This run uses the IHP SG13G2 PDK with a modified .lib file. The gates' delay, capacitance and power values were changed, so the results differ from those of the original IHP SG13G2. The other PDK files (.lef, .gds, wire RC) are unchanged.

$ cat config.mk
export PLATFORM = ihp-sg13g2
export DESIGN_NAME = secded_serial_rx
export DESIGN_NICKNAME = d
export VERILOG_FILES = /design/src/rtl/secded_serial_rx.sv
export SDC_FILE = /design/constraint.sdc
export NUM_CORES = 1
export LEC_CHECK = 0
export BUFFER_PORTS_ARGS = -buffer_cell sg13g2_buf_2
export CORE_ASPECT_RATIO = 1.2
export CORE_MARGIN = 30
export CORE_UTILIZATION = 55
export CTS_CLUSTER_DIAMETER = 150
export CTS_CLUSTER_SIZE = 6
export DETAILED_ROUTE_END_ITERATION = 10
export GPL_TIMING_DRIVEN = 0
export LIB_FILES = /design/modified/sg13g2_stdcell_typ_1p20V_25C.lib
export PLACE_DENSITY = 0.77
export REMOVE_ABC_BUFFERS = 1
export SLEW_MARGIN = 5
export SYNTH_ARGS = -nofsm -noshare
export SYNTH_HDL_FRONTEND = slang
export SYNTH_SLANG_ARGS = --single-unit
export TNS_END_PERCENT = 50
$ cat constraint.sdc
create_clock -name clk -period 1.7 [get_ports clk]
set_clock_uncertainty 0.2 [all_clocks]
set_input_delay 0.085 -clock clk [delete_from_list [all_inputs] [get_ports clk]]
set_output_delay 0.085 -clock clk [all_outputs]
set_load 0.03 [all_outputs]
$ cat src/rtl/secded_serial_rx.sv
// secded_serial_rx
//   Receive end of the SECDED serial link. Bits of an 8-bit codeword arrive
//   one per qualified cycle, bit0 first. Codeword layout: Hamming(7,4) in bits 6..0
//   (positions 1..7 = p1,p2,d1,p3,d2,d3,d4), overall even parity in bit7.
//   After the last bit, one DECODE cycle classifies and corrects the word. The
//   result is then loaded into a single-entry output register that has a
//   valid/ready handshake. Saturating counters track errors and dropped words.
//
// Ports
//   clk, rst_n        rising-edge clock, asynchronous active-low reset
//   i_sframe          frame envelope, high for the whole codeword
//   i_sbit_vld        qualifies i_sdata
//   i_sdata           serial codeword bit
//   o_data            corrected data {d4,d3,d2,d1}
//   o_syndrome        Hamming syndrome of the received word
//   o_1bit_err        single error, corrected
//   o_2bit_err        double error, data passed through uncorrected
//   o_par_err         only the overall parity bit was wrong
//   o_valid, i_ready  output handshake
//   o_frame_err       pulse: frame ended before 8 bits
//   o_overflow        pulse: decoded word dropped because the output was full
//   i_clr_cnt         synchronous clear of all counters
//   o_cnt_1bit/2bit/drop  saturating statistics
module secded_serial_rx #(
  parameter int CNT_W = 8
) (
  input  logic             clk,
  input  logic             rst_n,
  input  logic             i_sframe,
  input  logic             i_sbit_vld,
  input  logic             i_sdata,
  output logic [3:0]       o_data,
  output logic [2:0]       o_syndrome,
  output logic             o_1bit_err,
  output logic             o_2bit_err,
  output logic             o_par_err,
  output logic             o_valid,
  input  logic             i_ready,
  output logic             o_frame_err,
  output logic             o_overflow,
  input  logic             i_clr_cnt,
  output logic [CNT_W-1:0] o_cnt_1bit,
  output logic [CNT_W-1:0] o_cnt_2bit,
  output logic [CNT_W-1:0] o_cnt_drop
);

  localparam logic [CNT_W-1:0] CNT_MAX = '1;
  localparam logic [CNT_W-1:0] CNT_ONE = CNT_W'(1);

  typedef enum logic [1:0] {
    ST_IDLE   = 2'd0,
    ST_SHIFT  = 2'd1,
    ST_DECODE = 2'd2
  } state_t;

  state_t      state_q, state_d;
  logic [7:0]  word_q, word_d;
  logic [2:0]  bitcnt_q, bitcnt_d;
  logic        need_low_q, need_low_d;

  logic        start_ok;
  logic        cap_first, cap_bit, abort_w, load_w, last_bit;

  logic [2:0]  syn;
  logic        pm, err_sgl, err_dbl, err_par;
  logic [3:0]  data_fix;

  logic        accept, ovf_d, do_load;
  logic [3:0]  data_q;
  logic [2:0]  syn_q;
  logic        e1_q, e2_q, ep_q, valid_q, ferr_q, ovf_q;
  logic [CNT_W-1:0] cnt_q [3];
  logic [2:0]  cnt_inc;

  // A frame may only start once i_sframe has been seen low after the previous
  // frame's bit7, so an envelope held high past bit7 cannot alias a new frame.
  assign start_ok = i_sframe & i_sbit_vld & ~need_low_q;

  // ---------------- FSM: state register ----------------
  always_ff @(posedge clk or negedge rst_n) begin
    if (!rst_n) state_q <= ST_IDLE;
    else        state_q <= state_d;
  end

  // ---------------- FSM: next state ----------------
  always_comb begin
    state_d = state_q;
    unique case (state_q)
      ST_IDLE:   if (start_ok) state_d = ST_SHIFT;
      ST_SHIFT: begin
        if (!i_sframe)                              state_d = ST_IDLE;
        else if (i_sbit_vld && bitcnt_q == 3'd7)    state_d = ST_DECODE;
      end
      ST_DECODE: state_d = start_ok ? ST_SHIFT : ST_IDLE;
      default:   state_d = ST_IDLE;
    endcase
  end

  // ---------------- FSM: outputs (control strobes) ----------------
  always_comb begin
    cap_first = 1'b0;
    cap_bit   = 1'b0;
    abort_w   = 1'b0;
    load_w    = 1'b0;
    case (state_q)
      ST_IDLE:   cap_first = start_ok;
      ST_SHIFT: begin
        abort_w = ~i_sframe;
        cap_bit = i_sframe & i_sbit_vld;
      end
      ST_DECODE: begin
        load_w    = 1'b1;
        cap_first = start_ok;
      end
      default: ;
    endcase
  end

  assign last_bit = cap_bit & (bitcnt_q == 3'd7);

  // ---------------- deserialiser ----------------
  always_comb begin
    word_d     = word_q;
    bitcnt_d   = bitcnt_q;
    need_low_d = need_low_q;
    if (cap_first) begin
      word_d[0] = i_sdata;
      bitcnt_d  = 3'd1;
    end else if (cap_bit) begin
      word_d[bitcnt_q] = i_sdata;
      bitcnt_d         = bitcnt_q + 3'd1;   // wraps to 0 after bit7
    end else if (abort_w) begin
      bitcnt_d = 3'd0;
    end
    if (!i_sframe) need_low_d = 1'b0;
    if (last_bit)  need_low_d = 1'b1;
  end

  always_ff @(posedge clk or negedge rst_n) begin
    if (!rst_n) begin
      word_q     <= '0;
      bitcnt_q   <= '0;
      need_low_q <= 1'b0;
    end else begin
      word_q     <= word_d;
      bitcnt_q   <= bitcnt_d;
      need_low_q <= need_low_d;
    end
  end

  // ---------------- decoder (valid during DECODE) ----------------
  assign syn[0]  = word_q[0] ^ word_q[2] ^ word_q[4] ^ word_q[6];
  assign syn[1]  = word_q[1] ^ word_q[2] ^ word_q[5] ^ word_q[6];
  assign syn[2]  = word_q[3] ^ word_q[4] ^ word_q[5] ^ word_q[6];
  assign pm      = ^word_q;
  assign err_sgl = (syn != 3'd0) &  pm;
  assign err_dbl = (syn != 3'd0) & ~pm;
  assign err_par = (syn == 3'd0) &  pm;

  // Data bits sit at Hamming positions 3,5,6,7; each is flipped only when a
  // single error points exactly at it.
  for (genvar gi = 0; gi < 4; gi++) begin : g_fix
    localparam int POS = (gi == 0) ? 3 : (gi == 1) ? 5 : (gi == 2) ? 6 : 7;
    assign data_fix[gi] = word_q[POS-1] ^ (err_sgl & (syn == 3'(POS)));
  end

  // ---------------- output register / handshake ----------------
  assign accept  = valid_q & i_ready;
  assign ovf_d   = load_w & valid_q & ~i_ready;
  assign do_load = load_w & ~ovf_d;

  always_ff @(posedge clk or negedge rst_n) begin
    if (!rst_n) begin
      data_q  <= '0;
      syn_q   <= '0;
      e1_q    <= 1'b0;
      e2_q    <= 1'b0;
      ep_q    <= 1'b0;
      valid_q <= 1'b0;
      ferr_q  <= 1'b0;
      ovf_q   <= 1'b0;
    end else begin
      if (do_load) begin
        data_q  <= data_fix;
        syn_q   <= syn;
        e1_q    <= err_sgl;
        e2_q    <= err_dbl;
        ep_q    <= err_par;
        valid_q <= 1'b1;
      end else if (accept) begin
        valid_q <= 1'b0;
      end
      ferr_q <= abort_w;
      ovf_q  <= ovf_d;
    end
  end

  // ---------------- saturating counters: [0]=1bit [1]=2bit [2]=drop ----------------
  assign cnt_inc = {abort_w | ovf_d, do_load & err_dbl, do_load & err_sgl};

  always_ff @(posedge clk or negedge rst_n) begin
    if (!rst_n) begin
      for (int i = 0; i < 3; i++) cnt_q[i] <= '0;
    end else begin
      for (int i = 0; i < 3; i++) begin
        if (i_clr_cnt)                            cnt_q[i] <= '0;
        else if (cnt_inc[i] && cnt_q[i] != CNT_MAX) cnt_q[i] <= cnt_q[i] + CNT_ONE;
      end
    end
  end

  assign o_data      = data_q;
  assign o_syndrome  = syn_q;
  assign o_1bit_err  = e1_q;
  assign o_2bit_err  = e2_q;
  assign o_par_err   = ep_q;
  assign o_valid     = valid_q;
  assign o_frame_err = ferr_q;
  assign o_overflow  = ovf_q;
  assign o_cnt_1bit  = cnt_q[0];
  assign o_cnt_2bit  = cnt_q[1];
  assign o_cnt_drop  = cnt_q[2];

endmodule

$ cat ihp-sg13g2_excerpts/config.mk
# From ihp-sg13g2/config.mk (excerpt)
# A value set with ?= is a default, which the design's own settings replace.
export DONT_USE_CELLS += \
sg13g2_lgcp_1 \
sg13g2_sighold \
sg13g2_slgcp_1 \
sg13g2_dfrbp_2
export CORE_MARGIN ?= 17.5
export PLACE_DENSITY ?= 0.65
export MIN_ROUTING_LAYER    ?= Metal2
export MAX_ROUTING_LAYER    ?= Metal5
$ cat ihp-sg13g2_excerpts/tech.lef
# From ihp-sg13g2/lef/sg13g2_tech.lef (excerpt)
LAYER Metal2
  TYPE ROUTING ;
  DIRECTION VERTICAL ;
  PITCH 0.48 ;
  WIDTH 0.20 ;
END Metal2
LAYER Metal3
  TYPE ROUTING ;
  DIRECTION HORIZONTAL ;
  PITCH 0.42 ;
  WIDTH 0.20 ;
END Metal3
LAYER Metal4
  TYPE ROUTING ;
  DIRECTION VERTICAL ;
  PITCH 0.48 ;
  WIDTH 0.20 ;
END Metal4
LAYER Metal5
  TYPE ROUTING ;
  DIRECTION HORIZONTAL ;
  PITCH 0.42 ;
  WIDTH 0.20 ;
END Metal5
# From ihp-sg13g2/lef/sg13g2_stdcell.lef (excerpt)
SITE CoreSite
  CLASS CORE ;
  SIZE 0.48 BY 3.78 ;
END CoreSite
$ cat ihp-sg13g2_excerpts/setRC.tcl
# From ihp-sg13g2/setRC.tcl (excerpt)
# kohm/um and pF/um, for estimates until the routed wires are extracted.
set_layer_rc -layer Metal2 -resistance 2.53519E-03 -capacitance 1.69121E-04
set_layer_rc -layer Metal3 -resistance 1.54329E-03 -capacitance 1.82832E-04
set_layer_rc -layer Metal4 -resistance 6.31424E-04 -capacitance 1.66454E-04
set_layer_rc -layer Metal5 -resistance 6.84051E-04 -capacitance 8.57431E-05
set_wire_rc -signal -resistance 2.07259E-03 -capacitance 1.73072E-04
set_wire_rc -clock -resistance 2.48603E-03 -capacitance 1.44812E-04
$ cat ihp-sg13g2_excerpts/modified/cells.lib
/* Modified .lib (not the original IHP SG13G2 values) */
/* Excerpt of the modified library that the flow read. Cells: for some kinds of gate, the type with
   the most instances after synthesis (run 1). Some cells of the worst setup path after layout (run
   1) are included. Delay tables are given for some arcs of that path, cut to the rows and columns
   near its slews and loads. The other tables are samples, cut to their first index points. Other
   cells, attributes and tables are omitted. */
/* /design/modified/sg13g2_stdcell_typ_1p20V_25C.lib (modified) */
library (sg13g2_stdcell_typ_1p20V_25C) {
  delay_model : table_lookup;
  capacitive_load_unit (1,pf);
  leakage_power_unit : "1pW";
  time_unit : "1ns";
  voltage_unit : "1V";
  nom_voltage : 1.2;
  power_lut_template (POWER_7x7ds1) {
    variable_1 : input_transition_time;
    variable_2 : total_output_net_capacitance;
  }
  lu_table_template (TIMING_DELAY_7x7ds1) {
    variable_1 : input_net_transition;
    variable_2 : total_output_net_capacitance;
  }
  power_lut_template (passive_POWER_7x1ds1) {
    variable_1 : input_transition_time;
  }
  cell (sg13g2_a21oi_2) {
    area : 14.5152;
    cell_leakage_power : 263.288;
    pin (Y) {
      direction : "output";
      function : "!((A1*A2)+B1)";
      timing () {
        related_pin : "A1";
        timing_sense : negative_unate;
        timing_type : combinational;
        cell_rise (TIMING_DELAY_7x7ds1) {
          index_1 ("0.0186, 0.0966");
          index_2 ("0.001, 0.0468");
          values ( \
            "0.0520808, 0.217794", \
            "0.0821034, 0.257289" \
          );
        }
      }
    }
    pin (A1) {
      direction : "input";
      capacitance : 0.00511548;
    }
    pin (A2) {
      direction : "input";
      capacitance : 0.00535065;
    }
    pin (B1) {
      direction : "input";
      capacitance : 0.0049633;
    }
  }
  cell (sg13g2_and2_1) {
    area : 9.072;
    cell_leakage_power : 170.636;
    pin (X) {
      direction : "output";
      function : "(A*B)";
      timing () {
        related_pin : "A";
        timing_sense : positive_unate;
        timing_type : combinational;
        cell_rise (TIMING_DELAY_7x7ds1) {
          index_1 ("0.0186, 0.0966, 0.174");
          index_2 ("0.001, 0.0234");
          values ( \
            "0.0510491, 0.104013", \
            "0.0758351, 0.129549", \
            "0.0921005, 0.14645" \
          );
        }
      }
    }
    pin (A) {
      direction : "input";
      capacitance : 0.00236458;
    }
    pin (B) {
      direction : "input";
      capacitance : 0.00235859;
    }
  }
  cell (sg13g2_buf_1) {
    area : 7.2576;
    cell_leakage_power : 89.3568;
    pin (X) {
      direction : "output";
      function : "A";
    }
    pin (A) {
      direction : "input";
      capacitance : 0.00178808;
    }
  }
  cell (sg13g2_dfrbpq_1) {
    area : 48.9888;
    cell_leakage_power : 607.514;
    pin (Q) {
      direction : "output";
      function : "IQ";
      timing () {
        related_pin : "CLK";
        timing_sense : non_unate;
        timing_type : rising_edge;
        cell_rise (TIMING_DELAY_7x7ds1) {
          index_1 ("0.0186, 0.0966, 0.174");
          index_2 ("0.0234, 0.039");
          values ( \
            "0.261436, 0.312549", \
            "0.306448, 0.357698", \
            "0.336595, 0.387832" \
          );
        }
      }
    }
    pin (CLK) {
      direction : "input";
      capacitance : 0.00224344;
      internal_power () {
        rise_power (passive_POWER_7x1ds1) {
          index_1 ("0.0186, 0.0966");
          values ( \
            "0.0058548, 0.00565007" \
          );
        }
      }
    }
    pin (D) {
      direction : "input";
      capacitance : 0.00114989;
    }
    pin (RESET_B) {
      direction : "input";
      capacitance : 0.00412019;
    }
    ff (IQ,IQN) {
      clear : "RESET_B'";
      clocked_on : "CLK";
      next_state : "D";
    }
  }
  cell (sg13g2_dlygate4sd3_1) {
    area : 16.3296;
    pin (X) {
      direction : "output";
      function : "A";
      timing () {
        related_pin : "A";
        timing_sense : positive_unate;
        timing_type : combinational;
        cell_rise (TIMING_DELAY_7x7ds1) {
          index_1 ("0.0186, 0.0966, 0.174");
          index_2 ("0.001, 0.0234, 0.039");
          values ( \
            "0.327798, 0.401807, 0.444408", \
            "0.366386, 0.44043, 0.482954", \
            "0.39489, 0.468856, 0.511566" \
          );
        }
        cell_fall (TIMING_DELAY_7x7ds1) {
          index_1 ("0.0186, 0.0966, 0.174");
          index_2 ("0.001, 0.0234");
          values ( \
            "0.340983, 0.415199", \
            "0.381971, 0.456164", \
            "0.416307, 0.49056" \
          );
        }
      }
    }
    pin (A) {
      direction : "input";
      capacitance : 0.00118638;
    }
  }
  cell (sg13g2_inv_1) {
    area : 5.4432;
    cell_leakage_power : 63.6332;
    pin (Y) {
      direction : "output";
      function : "!(A)";
      timing () {
        related_pin : "A";
        timing_sense : negative_unate;
        timing_type : combinational;
        cell_rise (TIMING_DELAY_7x7ds1) {
          index_1 ("0.0186, 0.0966, 0.174");
          index_2 ("0.001, 0.0234");
          values ( \
            "0.0203591, 0.0840479", \
            "0.0394351, 0.126105", \
            "0.0489647, 0.15942" \
          );
        }
      }
    }
    pin (A) {
      direction : "input";
      capacitance : 0.00217926;
    }
  }
  cell (sg13g2_mux2_1) {
    area : 18.144;
    cell_leakage_power : 157.657;
    pin (X) {
      direction : "output";
      function : "(!S*A0)+(S*A1)";
      timing () {
        related_pin : "A0";
        timing_sense : positive_unate;
        timing_type : combinational;
        cell_rise (TIMING_DELAY_7x7ds1) {
          index_1 ("0.0186, 0.0966");
          index_2 ("0.001, 0.0234, 0.039");
          values ( \
            "0.0754296, 0.142855, 0.185236", \
            "0.109336, 0.177079, 0.219553" \
          );
        }
      }
      internal_power () {
        related_pin : "S";
        rise_power (POWER_7x7ds1) {
          index_1 ("0.0186, 0.0966, 0.174");
          index_2 ("0.001, 0.0234");
          values ( \
            "0.00626297, 0.00652559", \
            "0.00619995, 0.00644924", \
            "0.00617842, 0.00637886" \
          );
        }
      }
    }
    pin (A0) {
      direction : "input";
      capacitance : 0.00241908;
    }
    pin (A1) {
      direction : "input";
      capacitance : 0.00250961;
    }
    pin (S) {
      direction : "input";
      capacitance : 0.00439377;
    }
  }
  cell (sg13g2_nand2_1) {
    area : 7.2576;
    pin (Y) {
      direction : "output";
      function : "!(A*B)";
      timing () {
        related_pin : "B";
        timing_sense : negative_unate;
        timing_type : combinational;
        cell_fall (TIMING_DELAY_7x7ds1) {
          index_1 ("0.0186, 0.0966, 0.174");
          index_2 ("0.001, 0.0234, 0.039");
          values ( \
            "0.0361127, 0.13202, 0.197615", \
            "0.0614852, 0.170012, 0.236414", \
            "0.0761903, 0.20225, 0.271922" \
          );
        }
      }
    }
    pin (A) {
      direction : "input";
      capacitance : 0.00230874;
    }
    pin (B) {
      direction : "input";
      capacitance : 0.0023825;
    }
  }
  cell (sg13g2_nand3_1) {
    area : 9.072;
    cell_leakage_power : 58.4138;
    pin (Y) {
      direction : "output";
      function : "!(A*B*C)";
    }
    pin (A) {
      direction : "input";
      capacitance : 0.00230382;
    }
    pin (B) {
      direction : "input";
      capacitance : 0.00240759;
    }
    pin (C) {
      direction : "input";
      capacitance : 0.00238334;
    }
  }
  cell (sg13g2_nor2_1) {
    area : 7.2576;
    cell_leakage_power : 51.4126;
    pin (Y) {
      direction : "output";
      function : "!(A+B)";
      timing () {
        related_pin : "A";
        timing_sense : negative_unate;
        timing_type : combinational;
        cell_rise (TIMING_DELAY_7x7ds1) {
          index_1 ("0.0186, 0.0966, 0.174");
          index_2 ("0.001, 0.0234");
          values ( \
            "0.0352362, 0.14525", \
            "0.0551129, 0.171394", \
            "0.0659131, 0.194205" \
          );
        }
      }
    }
    pin (A) {
      direction : "input";
      capacitance : 0.0022501;
    }
    pin (B) {
      direction : "input";
      capacitance : 0.0021601;
    }
  }
  cell (sg13g2_o21ai_1) {
    area : 9.072;
    cell_leakage_power : 110.177;
    pin (Y) {
      direction : "output";
      function : "!((A1+A2)*B1)";
      timing () {
        related_pin : "A1";
        timing_sense : negative_unate;
        timing_type : combinational;
        cell_rise (TIMING_DELAY_7x7ds1) {
          index_1 ("0.0186, 0.0966, 0.174");
          index_2 ("0.001, 0.0234, 0.039");
          values ( \
            "0.0855571, 0.286243, 0.42366", \
            "0.122046, 0.327721, 0.4655", \
            "0.145772, 0.363219, 0.501503" \
          );
        }
      }
    }
    pin (A1) {
      direction : "input";
      capacitance : 0.00360756;
    }
    pin (A2) {
      direction : "input";
      capacitance : 0.00357444;
    }
    pin (B1) {
      direction : "input";
      capacitance : 0.0034343;
    }
  }
  cell (sg13g2_or3_1) {
    area : 12.7008;
    cell_leakage_power : 119.485;
    pin (X) {
      direction : "output";
      function : "(A+B+C)";
      timing () {
        related_pin : "A";
        timing_sense : positive_unate;
        timing_type : combinational;
        cell_rise (TIMING_DELAY_7x7ds1) {
          index_1 ("0.0186, 0.0966, 0.174");
          index_2 ("0.001, 0.0234");
          values ( \
            "0.0748854, 0.153349", \
            "0.122313, 0.201233", \
            "0.154557, 0.234745" \
          );
        }
      }
    }
    pin (A) {
      direction : "input";
      capacitance : 0.00212727;
    }
    pin (B) {
      direction : "input";
      capacitance : 0.00207266;
    }
    pin (C) {
      direction : "input";
      capacitance : 0.00197053;
    }
  }
  cell (sg13g2_xnor2_1) {
    area : 14.5152;
    cell_leakage_power : 192.819;
    pin (Y) {
      direction : "output";
      function : "!(A^B)";
      timing () {
        related_pin : "A";
        timing_sense : non_unate;
        timing_type : combinational;
        cell_rise (TIMING_DELAY_7x7ds1) {
          index_1 ("0.0186, 0.0966, 0.174");
          index_2 ("0.001, 0.0234, 0.039");
          values ( \
            "0.0380773, 0.13049, 0.193443", \
            "0.0573565, 0.153008, 0.216215", \
            "0.069333, 0.172457, 0.23621" \
          );
        }
      }
      internal_power () {
        related_pin : "B";
        rise_power (POWER_7x7ds1) {
          index_1 ("0.0186, 0.0966");
          index_2 ("0.001, 0.0234");
          values ( \
            "0.00548872, 0.0054659", \
            "0.00525605, 0.00536483" \
          );
        }
      }
    }
    pin (A) {
      direction : "input";
      capacitance : 0.00494718;
    }
    pin (B) {
      direction : "input";
      capacitance : 0.00447771;
    }
  }
}
# results with the modified .lib
# The excerpt's cells in the synthesized netlist (run 1)
[synth_cells_by_type]
columns = ["cell", "n", "total_area_um2"]
rows = [
  ["dfrbpq_1", 51, 2498.4],
  ["nor2_1", 30, 217.7],
  ["mux2_1", 25, 453.6],
  ["xnor2_1", 17, 246.8],
  ["nand3_1", 17, 154.2],
  ["a21oi_2", 16, 232.2],
  ["inv_1", 11, 59.9],
  ["nand2_1", 10, 72.6],
  ["and2_1", 7, 63.5],
  ["buf_1", 5, 36.3],
  ["o21ai_1", 4, 36.3],
  ["or3_1", 2, 25.4],
  ["types not in the excerpt (19)", 85, 932.6],
  ["all cells", 280, 5029.5],
]

# Slew, load and delay along the final worst setup path (run 1)
# Loads are pin plus wire capacitance. Wire resistance can move a delay away from a plain table lookup.
[layout_launch]
path_kind = "reg2reg"
launch_clock_arrival_ns = 0.2045
[layout_path_arcs]
columns = ["cell", "arc", "edge_in_out", "wire_delay_in_ns", "in_slew_ns", "output_load_pF", "cell_delay_ns", "t_out_ns"]
rows = [
  ["dfrbpq_1", "CLK -> Q", "rise -> rise", 0.0000, 0.0387, 0.0274, 0.2858, 0.4903],
  ["nand4_1", "A -> Y", "rise -> fall", 0.0004, 0.1378, 0.0072, 0.1510, 0.6417],
  ["nand3_1", "C -> Y", "fall -> rise", 0.0000, 0.1295, 0.0015, 0.0732, 0.7149],
  ["dlygate4sd3_1", "A -> X", "rise -> rise", 0.0000, 0.0494, 0.0044, 0.3544, 1.0693],
  ["nand2_1", "B -> Y", "rise -> fall", 0.0000, 0.0376, 0.0060, 0.0642, 1.1336],
  ["dlygate4sd3_1", "A -> X", "fall -> fall", 0.0001, 0.0630, 0.0058, 0.3802, 1.5138],
]
[layout_path_end]
arrival_time_ns = 1.5139
required_ns = 1.5715
path_slack_ns = 0.0576

# results with the modified .lib
==> impl_metrics.json, run 1 <==
{
  "die_w_um": 147,
  "portBuffers": 43,
  "yosys.area_share.xor_xnor": 0.0664,
  "hpwl_mm": 7.21,
  "tightest_slew_ns": 0.322,
  "clock-sinks": 51,
  "yosysSeqAreaShare": 0.497,
  "status": "finished clean",
  "p_int_mw": 1.09,
  "hold_viol_final": 0,
  "total_power_mw": 1.65,
  "die_h_um": 165,
  "rsz0062_at_grt": "true",
  "cp_top_family": "buffers and inverters",
  "routed_wl_mm": 9.16,
  "core-area_um2": 8870,
  "drt-wirelength-per-cell_um": 25.6,
  "synth_comb_area_leader": "simple AND/OR/NAND/NOR gates",
  "synth_compound_area_frac": 0.0880,
  "antenna_found_initial": 0,
  "final_cell_area_um2": 5760,
  "final_layout_size_suffix_gt1_frac": 0.216,
  "nWellTaps": 0,
  "p_sw_mw": 0.558,
  "muxShareOfSynthArea": 0.0942,
  "antennaDiodeCount": 0,
  "critPathBufInv": 2,
  "startpoint_type": "flop",
  "slowest_delay_ns": 0.38,
  "pre_cts_slack_ns": 0.0785,
  "use_metal3": 0.0733,
  "holdWs_ns": 0.0118,
  "grt_busiest_layer": "Metal2",
  "final_util": 0.649,
  "synth.cell_area_um2": 5030,
  "place_area_um2": 5470,
  "peakVddDrop_v": 0.00289,
  "post-route-period-util": 0.966,
  "vias": 2180,
  "tns_ns": 0,
  "finalCriticalPeriod_ns": 1.64,
  "start_util": 0.567,
  "drv_fanout": 0,
  "rrSetupSlack_ns": 0.06,
  "r2r_start": "bitcnt_q[2]$_DFFE_PN0P_",
  "drt-initial-drc-count": 142,
  "worstPathArrival_ns": 1.51,
  "syn_inst": 280,
  "critPathSlowestCell": "dlygate4sd3_1",
  "synthSimpleGateAreaFrac": 0.221,
  "cts_tree": "done",
  "multi_input_area_um2": 2360,
  "grt-ovfl-total": 0,
  "htreeDepth": 3,
  "slew_headroom": 0.872,
  "grt_pass1_vias": 2219,
  "yosysUniqueCellTypes": 31,
  "synth_warnings": 1,
  "vias_per_cell": 6.11,
  "clockBufferDepth": 2,
  "drv_slew": 0,
  "max_freq_mhz": 609,
  "pin_count": 44,
  "finalNetCount": 361,
  "grt_pass1_wl_mm": 14.5,
  "dp.cells": 335,
  "row_count": 27,
  "crit_cells": 5,
  "crit_chain": "nand4_1 -> nand3_1 -> dlygate4sd3_1 -> nand2_1 -> dlygate4sd3_1",
  "post-route-drc-count": 0,
  "hp-class": "in -> async",
  "drt_first_pass_iters": 4,
  "worstSetupEndpointType": "flop",
  "crit_path_max_fanout": 7,
  "fin_cells": 357,
  "worst_slack_ns": 0.0576,
  "ant_nets": 0,
  "setup_viol": 0,
  "track_usage": 0.0536,
  "syn_area_per_cell_um2": 18.0,
  "endpoint": "state_q[0]$_DFFE_PN0P_",
  "ff_latch_area_um2": 2500,
  "critical_path.startpoint": "bitcnt_q[2]$_DFFE_PN0P_",
  "metal2_usage": 0.150,
  "critical_path_class": "reg -> reg",
  "area_delta_synth_final_pct": 14.5,
  "combPwrFrac": 0.251,
  "critPathRequiredTime_ns": 1.57,
  "ff2ff_path_depth": 5,
  "cts-buffers-inserted": 9,
  "cpMostUsedCell": "dlygate4sd3_1",
  "path_clk_slew_ns": 0.04,
  "clk_latency_ns": 0.21,
  "cap_violations": 0,
  "p_leak_nw": 254,
  "pwr-share-seq": 0.552,
  "grt_max_degree": 9,
  "die-area_um2": 24300,
  "worstReg2RegEnd": "state_q[0]$_DFFE_PN0P_",
  "ys_ff_latch": 51,
  "grtUsagemetal4": 0.00114,
  "clockPowerShare": 0.197,
  "power_density_nw_per_um2": 287,
  "root_buffer": "buf_4",
  "place_congestion": 0.487,
  "swShare": 0.338,
  "nFillCells": 456
}
-- layout by cell type, fill, tap and decap left out --
cell           instances
a22oi_1                1
and2_1                 7
nor2_1                30
xor2_1                 6
buf_1                 19
nor2b_1               19
nor3_1                 2
buf_2                 47
mux2_1                25
mux2_2                 1
xnor2_1               17
buf_4                  9
and3_1                 1
and4_1                 3
a21o_1                 5
nand3_1               17
inv_1                 16
or3_1                  2
nand4_1               13
dlygate4sd3_1          7
nor2_2                 1
nor2b_2                1
dfrbpq_1              51
nand2b_1               5
nand2_1               10
nor4_1                 8
nand2_2                2
o21ai_1                4
a21oi_2               16
nand3b_1               1
a21oi_1               11
-- state kept, by name, summed over array words and instances (netlist names) --
register and cells:
o_cnt_2bit 8, need_low_q 1, o_cnt_1bit 8, o_par_err 1, word_q 8, o_valid 1, o_cnt_drop 8, o_2bit_err 1
state_q 2, o_overflow 1, o_syndrome 3, o_data 4, bitcnt_q 3, o_1bit_err 1, o_frame_err 1
-- metal layers --
layer / vias up / routed length, um
Metal2: 973 / 5370
Metal1: 1167 / -
Metal4: 0 / 204
Metal5: - / 0
Metal3: 40 / 3580
-- logic make-up after synthesis --
logic type	Yosys count
DFF	51
xor gates and xnor gates	23
and+or+nand+nor	122
muxes	26
AOI/OAI and AO/OA	37
buffers and inverters	21
-- timing repair --
item,CTS,global route
setup endpoints to repair,0,14
hold endpoints to repair,18,0
hold buffers,7,0
gates resized for setup,0,4
setup buffers,0,1
-- area by class of cell --
class / count / area share
clock buffer: 9 / 0.0227
clock inverter: 5 / 0.00473
inverter: 11 / 0.0104
multi-input combinational: 208 / 0.410
sequential: 51 / 0.434
timing repair buffer: 73 / 0.118
-- synth_stat cells --
| master | count | share of area |
|---|---|---|
| a21oi_1 | 11 | 0.020 |
| xnor2_1 | 17 | 0.049 |
| xor2_1 | 6 | 0.017 |
| buf_1 | 5 | 0.0072 |
| dlygate4sd2_1 | 1 | 0.0029 |
| and2_1 | 7 | 0.013 |
| nand3_1 | 17 | 0.031 |
| buf_4 | 3 | 0.0087 |
| mux2_2 | 1 | 0.0040 |
| nand3b_1 | 1 | 0.0025 |
| a22oi_1 | 1 | 0.0022 |
| dfrbpq_1 | 51 | 0.50 |
| a21oi_2 | 16 | 0.046 |
| o21ai_1 | 4 | 0.0072 |
| inv_1 | 11 | 0.012 |
| mux2_1 | 25 | 0.090 |
| nand2b_1 | 5 | 0.0090 |
| nor4_1 | 8 | 0.017 |
| nor2_1 | 30 | 0.043 |
| nand4_1 | 13 | 0.028 |
| nor2b_2 | 1 | 0.0025 |
| nand2_1 | 10 | 0.014 |
| and3_1 | 1 | 0.0025 |
| nor3_1 | 2 | 0.0036 |
| a21o_1 | 5 | 0.013 |
| nand2_2 | 2 | 0.0043 |
| nor2_2 | 1 | 0.0022 |
| nor2b_1 | 19 | 0.034 |
| and4_1 | 3 | 0.0087 |
| dlygate4sd1_1 | 1 | 0.0029 |
| or3_1 | 2 | 0.0051 |
-- power by group through the flow --
stage | clock [mW] | combinational, mW | sequential, mW
final | 0.325 | 0.415 | 0.911
after global routing | 0.382 | 0.469 | 0.915
after CTS | 0.340 | 0.404 | 0.911
after detailed placement | 0 | 0.395 | 0.922
after global placement | 0 | 0.356 | 0.921
after floorplan | 0 | 0.261 | 0.920
-- worst min-delay path by stage --
| stage | startpoint | to | cells past startpoint |
|---|---|---|---|
| final | rst_n | word_q[5]$_DFFE_PN0P_ | 2 |
| after CTS | rst_n | word_q[5]$_DFFE_PN0P_ | 2 |
| after global routing | rst_n | word_q[5]$_DFFE_PN0P_ | 2 |
| after detailed placement | i_ready | o_overflow$_DFF_PN0_ | 3 |
| after floorplan | i_clr_cnt | o_cnt_drop[6]$_DFFE_PN0P_ | 1 |
| after global placement | i_ready | o_overflow$_DFF_PN0_ | 3 |
(Power assumes the default switching activity.)
==> inputs of run 2 (changes only) <==
Clock period 1.7 ns to 1.8 ns, I/O delays scaled along.
# results with the modified .lib
==> run 2 against run 1 <==
Net effect:
- clock power shrank 6%
- total power decreased by 6.3%
- via count fell by 0.64%
- first-iteration DRC count grew 15%
- non-clock buffer count down 1
- worst setup slack better by 0.079 ns
- critical path depth stayed put
- utilization is 0.16 points lower
- wire length fell by 0.33%
- largest cell class unchanged
==> impl_metrics.json, run 2 (same netlist as run 1, synthesis figures left out) <==
{
  "critical_path_class": "reg -> reg",
  "tightest_slew_ns": 0.320,
  "fin_cells": 356,
  "dp.cells": 335,
  "vias_per_cell": 6.08,
  "hp-class": "in -> async",
  "worstPathArrival_ns": 1.53,
  "grt_pass1_vias": 2219,
  "grt-ovfl-total": 0,
  "core-area_um2": 8870,
  "routed_wl_mm": 9.13,
  "clk_latency_ns": 0.21,
  "row_count": 27,
  "clock-sinks": 51,
  "crit_chain": "nand4_1 -> nand3_1 -> dlygate4sd3_1 -> nand2_1 -> dlygate4sd3_1",
  "drt_first_pass_iters": 4,
  "mostFrequentLayoutCells": "51 x dfrbpq_1, 43 x buf_2, 30 x nor2_1",
  "drt-wirelength-per-cell_um": 25.6,
  "pin_count": 44,
  "die-area_um2": 24300,
  "nWellTaps": 0,
  "cpMostUsedCell": "dlygate4sd3_1",
  "antenna_found_initial": 0,
  "slew_headroom": 0.872,
  "die_h_um": 165,
  "worstSetupEndpointType": "flop",
  "cp_top_family": "buffers and inverters",
  "grt_pass1_wl_mm": 14.5,
  "max_freq_mhz": 601,
  "drv_slew": 0,
  "power_density_nw_per_um2": 269,
  "post_cts_resized": 0,
  "startpoint_type": "flop",
  "grt_max_degree": 9,
  "hold_viol_final": 0,
  "htreeDepth": 3,
  "critPathRequiredTime_ns": 1.67,
  "root_buffer": "buf_4",
  "crit_path_max_fanout": 7,
  "die_w_um": 147,
  "setup_viol": 0,
  "p_leak_nw": 254,
  "path_clk_slew_ns": 0.04,
  "status": "finished clean",
  "critPathSlowestCell": "dlygate4sd3_1",
  "track_usage": 0.0536,
  "finalNetCount": 360,
  "vias": 2166,
  "finalCriticalPeriod_ns": 1.66,
  "post-route-drc-count": 0,
  "post-route-period-util": 0.924,
  "critPathBufInv": 2,
  "start_util": 0.567,
  "ant_nets": 0,
  "portBuffers": 43,
  "antennaDiodeCount": 0,
  "area_delta_synth_final_pct": 14.2,
  "final_util": 0.648,
  "clockBufferDepth": 2,
  "rsz0062_at_grt": "false",
  "final_layout_size_suffix_gt1_frac": 0.205,
  "cts_tree": "done",
  "nFillCells": 457,
  "slowest_delay_ns": 0.38,
  "cts-buffers-inserted": 9,
  "place_congestion": 0.487,
  "drv_fanout": 0,
  "peakVddDrop_v": 0.00271,
  "drt-initial-drc-count": 163,
  "hpwl_mm": 7.21,
  "final_common_cell": "dfrbpq_1",
  "cap_violations": 0
}
## run 2: repair_timing
action / 4_1_cts / 5_1_grt
setup buffers: 0 / 0
hold buffers: 7 / 0
endpoints found under the hold margin: 17 / 0
## run 2: report_power, final
part / switching (mW) / internal [mW]
logic: 0.288 / 0.0923
registers: 0.0270 / 0.833
clock network: 0.206 / 0.0996
total: 0.521 / 1.03
## run 2: layer usage
layer | wire [um] | global-route usage
Metal5 | 0 | 0
Metal2 | 5370 | 0.150
Metal4 | 179 | 0.00114
Metal3 | 3580 | 0.0733
## run 2: layout make-up
class / count / area [um2] / area share
flip-flops and latches: 51 / 2500 / 0.435
multi-input cells: 208 / 2360 / 0.411
clock buffers: 9 / 131 / 0.0227
clock inverters: 5 / 27.2 / 0.00474
repair buffers: 72 / 664 / 0.116
inverters: 11 / 59.9 / 0.0104
## run 2: worst paths after layout
kind | from | slack, ns | cells past startpoint | endpoint
setup reg to reg | bitcnt_q[2]$_DFFE_PN0P_ | 0.14 | 5 | state_q[0]$_DFFE_PN0P_
setup / recovery | bitcnt_q[2]$_DFFE_PN0P_ | 0.14 | 5 | state_q[0]$_DFFE_PN0P_
max in group asynchronous | rst_n | 1.09 | 3 | o_cnt_2bit[5]$_DFFE_PN0P_
min in group clk | o_valid$_DFFE_PN0P_ | 0.13 | 2 | o_overflow$_DFF_PN0_
hold / removal | rst_n | 0.02 | 2 | word_q[5]$_DFFE_PN0P_
hold reg to reg | o_valid$_DFFE_PN0P_ | 0.13 | 2 | o_overflow$_DFF_PN0_
## run 2: through the flow
stage	hold slack (ns)	TNS [ns]	power, mW	area, um2	setup WS, ns
2_1_floorplan	-0.0550	0	1.11	4920	0.163
3_3_place_gp	0.0789	-0.197	1.21	5310	-0.0384
3_5_place_dp	0.0863	0	1.24	5470	0.179
4_1_cts	0.0230	0	1.56	5740	0.158
5_1_grt	0.0151	0	1.65	5740	0.0322
6_report	0.0171	0	1.55	5740	0.137
==> inputs of run 3 (changes only) <==
Settings changed: ABC_AREA set to 1, CAP_MARGIN set to 30.
# results with the modified .lib
==> run 3 against run 2 <==
Net effect:
- cell count is 13% higher
- maximum frequency increased by 2.6%
- wire length down 6.0%
- clock power up 4%
- sequential power grew 5.1%
- area after synthesis decreased by 2.9%
- worst hold slack improved by 0.11 ns
- sequential share of layout area up 1.1 points
- via count increased by 0.28%
- worst setup slack better by 0.043 ns
- critical path type is now in -> reg
- largest power group unchanged
- highest routed layer unchanged
==> impl_metrics.json, run 3 <==
{
  "die_h_um": 163,
  "finalNetCount": 408,
  "vias": 2172,
  "cpMostUsedCell": "nor2_1",
  "drt-initial-drc-count": 98,
  "r2r_start": "state_q[1]$_DFFE_PN0P_",
  "critPathRequiredTime_ns": 1.67,
  "clock-sinks": 51,
  "status": "finished clean",
  "grt_max_degree": 9,
  "synth_area_leaders": "dfrbpq_1 51%, nor2_1 14%, xnor2_1 4.8%",
  "cap_violations": 0,
  "ant_nets": 0,
  "post_cts_resized": 0,
  "setup_viol": 0,
  "antenna_found_initial": 0,
  "p_leak_nw": 254,
  "peakVddDrop_v": 0.00388,
  "yosysUniqueCellTypes": 21,
  "cts-buffers-inserted": 9,
  "pin_count": 44,
  "vias_per_cell": 5.38,
  "synth_area_leader_cell": "dfrbpq_1",
  "worst_slack_ns": 0.180,
  "hold_viol_final": 0,
  "startpoint_type": "primary input",
  "routed_wl_mm": 8.58,
  "worstPathArrival_ns": 1.49,
  "place_congestion": 0.507,
  "mostFrequentLayoutCells": "96 x nor2_1, 51 x dfrbpq_1, 44 x buf_2",
  "core-area_um2": 8720,
  "htreeDepth": 3,
  "max_freq_mhz": 617,
  "antennaDiodeCount": 0,
  "syn_inst": 328,
  "critical_path_class": "in -> reg",
  "wl_metal4_um": 131,
  "critPathSlowestCell": "dlygate4sd3_1",
  "area_delta_synth_final_pct": 14.6,
  "ff2ff_path_depth": 13,
  "start_util": 0.560,
  "slew_headroom": 0.918,
  "hpwl_mm": 6.82,
  "post-route-drc-count": 0,
  "grt_pass1_vias": 2159,
  "clk_latency_ns": 0.21,
  "tightest_slew_ns": 0.206,
  "wirelength_metal2_mm": 4.94,
  "yosysSeqAreaShare": 0.512,
  "drv_fanout": 0,
  "power_density_nw_per_um2": 286,
  "wl_metal3_mm": 3.50,
  "synthFlopType": "dfrbpq_1",
  "slowest_delay_ns": 0.33,
  "finalCriticalPeriod_ns": 1.62,
  "yosys.cell_count.top_type": "nor2_1",
  "synth.cell_area_um2": 4880,
  "pre_cts_slack_ns": 0.138,
  "portBuffers": 43,
  "final_layout_size_suffix_gt1_frac": 0.171,
  "crit_chain": "dlygate4sd3_1 -> buf_2 -> nor2_1 -> nor2_1 -> buf_1 -> inv_1 -> buf_1 -> nor2_2 -> nor2_1 -> nor3_2 -> buf_2 -> nor3_1 -> nor2_1",
  "hp-class": "in -> async",
  "crit_path_max_fanout": 8,
  "synth_warnings": 1,
  "nWellTaps": 0,
  "synth.top_cells.by_count": "96 x nor2_1, 51 x dfrbpq_1, 33 x inv_1",
  "ys_ff_latch": 51,
  "grt-ovfl-total": 0,
  "rrSetupSlack_ns": 0.18,
  "die_w_um": 146,
  "die-area_um2": 23800,
  "worstSetupEndpointType": "flop",
  "syn_area_per_cell_um2": 14.9,
  "tns_ns": 0,
  "grt_pass1_wl_mm": 13.6,
  "worstReg2RegEnd": "o_cnt_2bit[5]$_DFFE_PN0P_",
  "drt-wirelength-per-cell_um": 21.2,
  "clockBufferDepth": 2,
  "root_buffer": "buf_4",
  "track_usage": 0.0501,
  "drv_slew": 0,
  "cts_tree": "done",
  "post-route-period-util": 0.900,
  "path_clk_slew_ns": 0.04,
  "drt_first_pass_iters": 4,
  "yosysTopAreaCellShare": 0.512,
  "row_count": 27,
  "final_common_cell": "nor2_1"
}
## run 3: cell types whose count changed after synthesis, moves of 5 or more
cell | previous run | this run
a21oi_1 | 11 | 18
a21oi_2 | 16 | 0
and2_1 | 7 | 0
inv_1 | 11 | 33
mux2_1 | 25 | 1
nand2_1 | 10 | 31
nand3_1 | 17 | 5
nand4_1 | 13 | 0
nor2_1 | 30 | 96
nor2_2 | 1 | 9
nor2b_1 | 19 | 12
nor3_1 | 2 | 23
nor4_1 | 8 | 0
xor2_1 | 6 | 11
## run 3: what timing repair did
action / in CTS / in global routing
hold buffers: 5 / 0
setup buffers: 0 / 4
endpoints found under the setup margin: 0 / 5
endpoints found under the hold margin: 20 / 0
## run 3: stage by stage
stage,power (mW),utilization,hold WS [ns],cells,cell area [um2]
2_1_floorplan,1.18,-,-0.0539,322,4820
3_3_place_gp,1.27,0.598,0.0460,365,5210
3_5_place_dp,1.29,0.611,0.0469,381,5330
4_1_cts,1.62,0.638,0.115,400,5570
5_1_grt,1.71,0.642,0.126,404,5600
6_report,1.60,0.642,0.125,404,5600
## run 3: area by class of cell
cell class | instances | area [um2]
fillers | 439 | 3120
clock buffers | 9 | 131
flip-flops and latches | 51 | 2500
repair buffers | 68 | 619
multi-input cells | 238 | 2140
inverters | 33 | 180
clock inverters | 5 | 27.2
## run 3: worst max-delay path by stage
stage / cells past startpoint / slack [ns] / end / from
final: 13 / 0.18 / o_cnt_2bit[5]$_DFFE_PN0P_ / i_ready
after detailed placement: 13 / 0.14 / o_cnt_2bit[1]$_DFFE_PN0P_ / state_q[1]$_DFFE_PN0P_
after global placement: 11 / 0.16 / o_cnt_2bit[5]$_DFFE_PN0P_ / state_q[1]$_DFFE_PN0P_
after CTS: 13 / 0.13 / o_cnt_2bit[1]$_DFFE_PN0P_ / state_q[1]$_DFFE_PN0P_
after floorplan: 10 / 0.44 / o_cnt_2bit[1]$_DFFE_PN0P_ / o_valid$_DFFE_PN0P_
after global routing: 13 / -0.002 / o_cnt_2bit[5]$_DFFE_PN0P_ / state_q[1]$_DFFE_PN0P_
## run 3: power breakdown
group,switching (mW),total [mW],internal (mW)
clock network,0.217,0.317,0.0997
logic,0.257,0.383,0.125
registers,0.0426,0.904,0.861
## run 3: kinds of logic after synthesis
kind of cell | share of synthesized area
buffers and inverters | 0.0498
muxes | 0.00371
AOI/OAI and AO/OA | 0.0487
DFF | 0.512
xor gates and xnor gates | 0.0802
and+or+nand+nor | 0.306
## run 3: metal layers
layer / vias up / part of all wire / global-route usage
Metal1: 1217 / - / -
Metal2: 934 / 0.58 / 0.137
Metal3: 21 / 0.41 / 0.0702
Metal5: - / 0 / 0
Metal4: 0 / 0.015 / 0.00153
## run 3: critical path: cells and delay by family
kind / cells / cell delay [ns]
buf+inv: 6 / 0.93
simple gates: 7 / 0.47
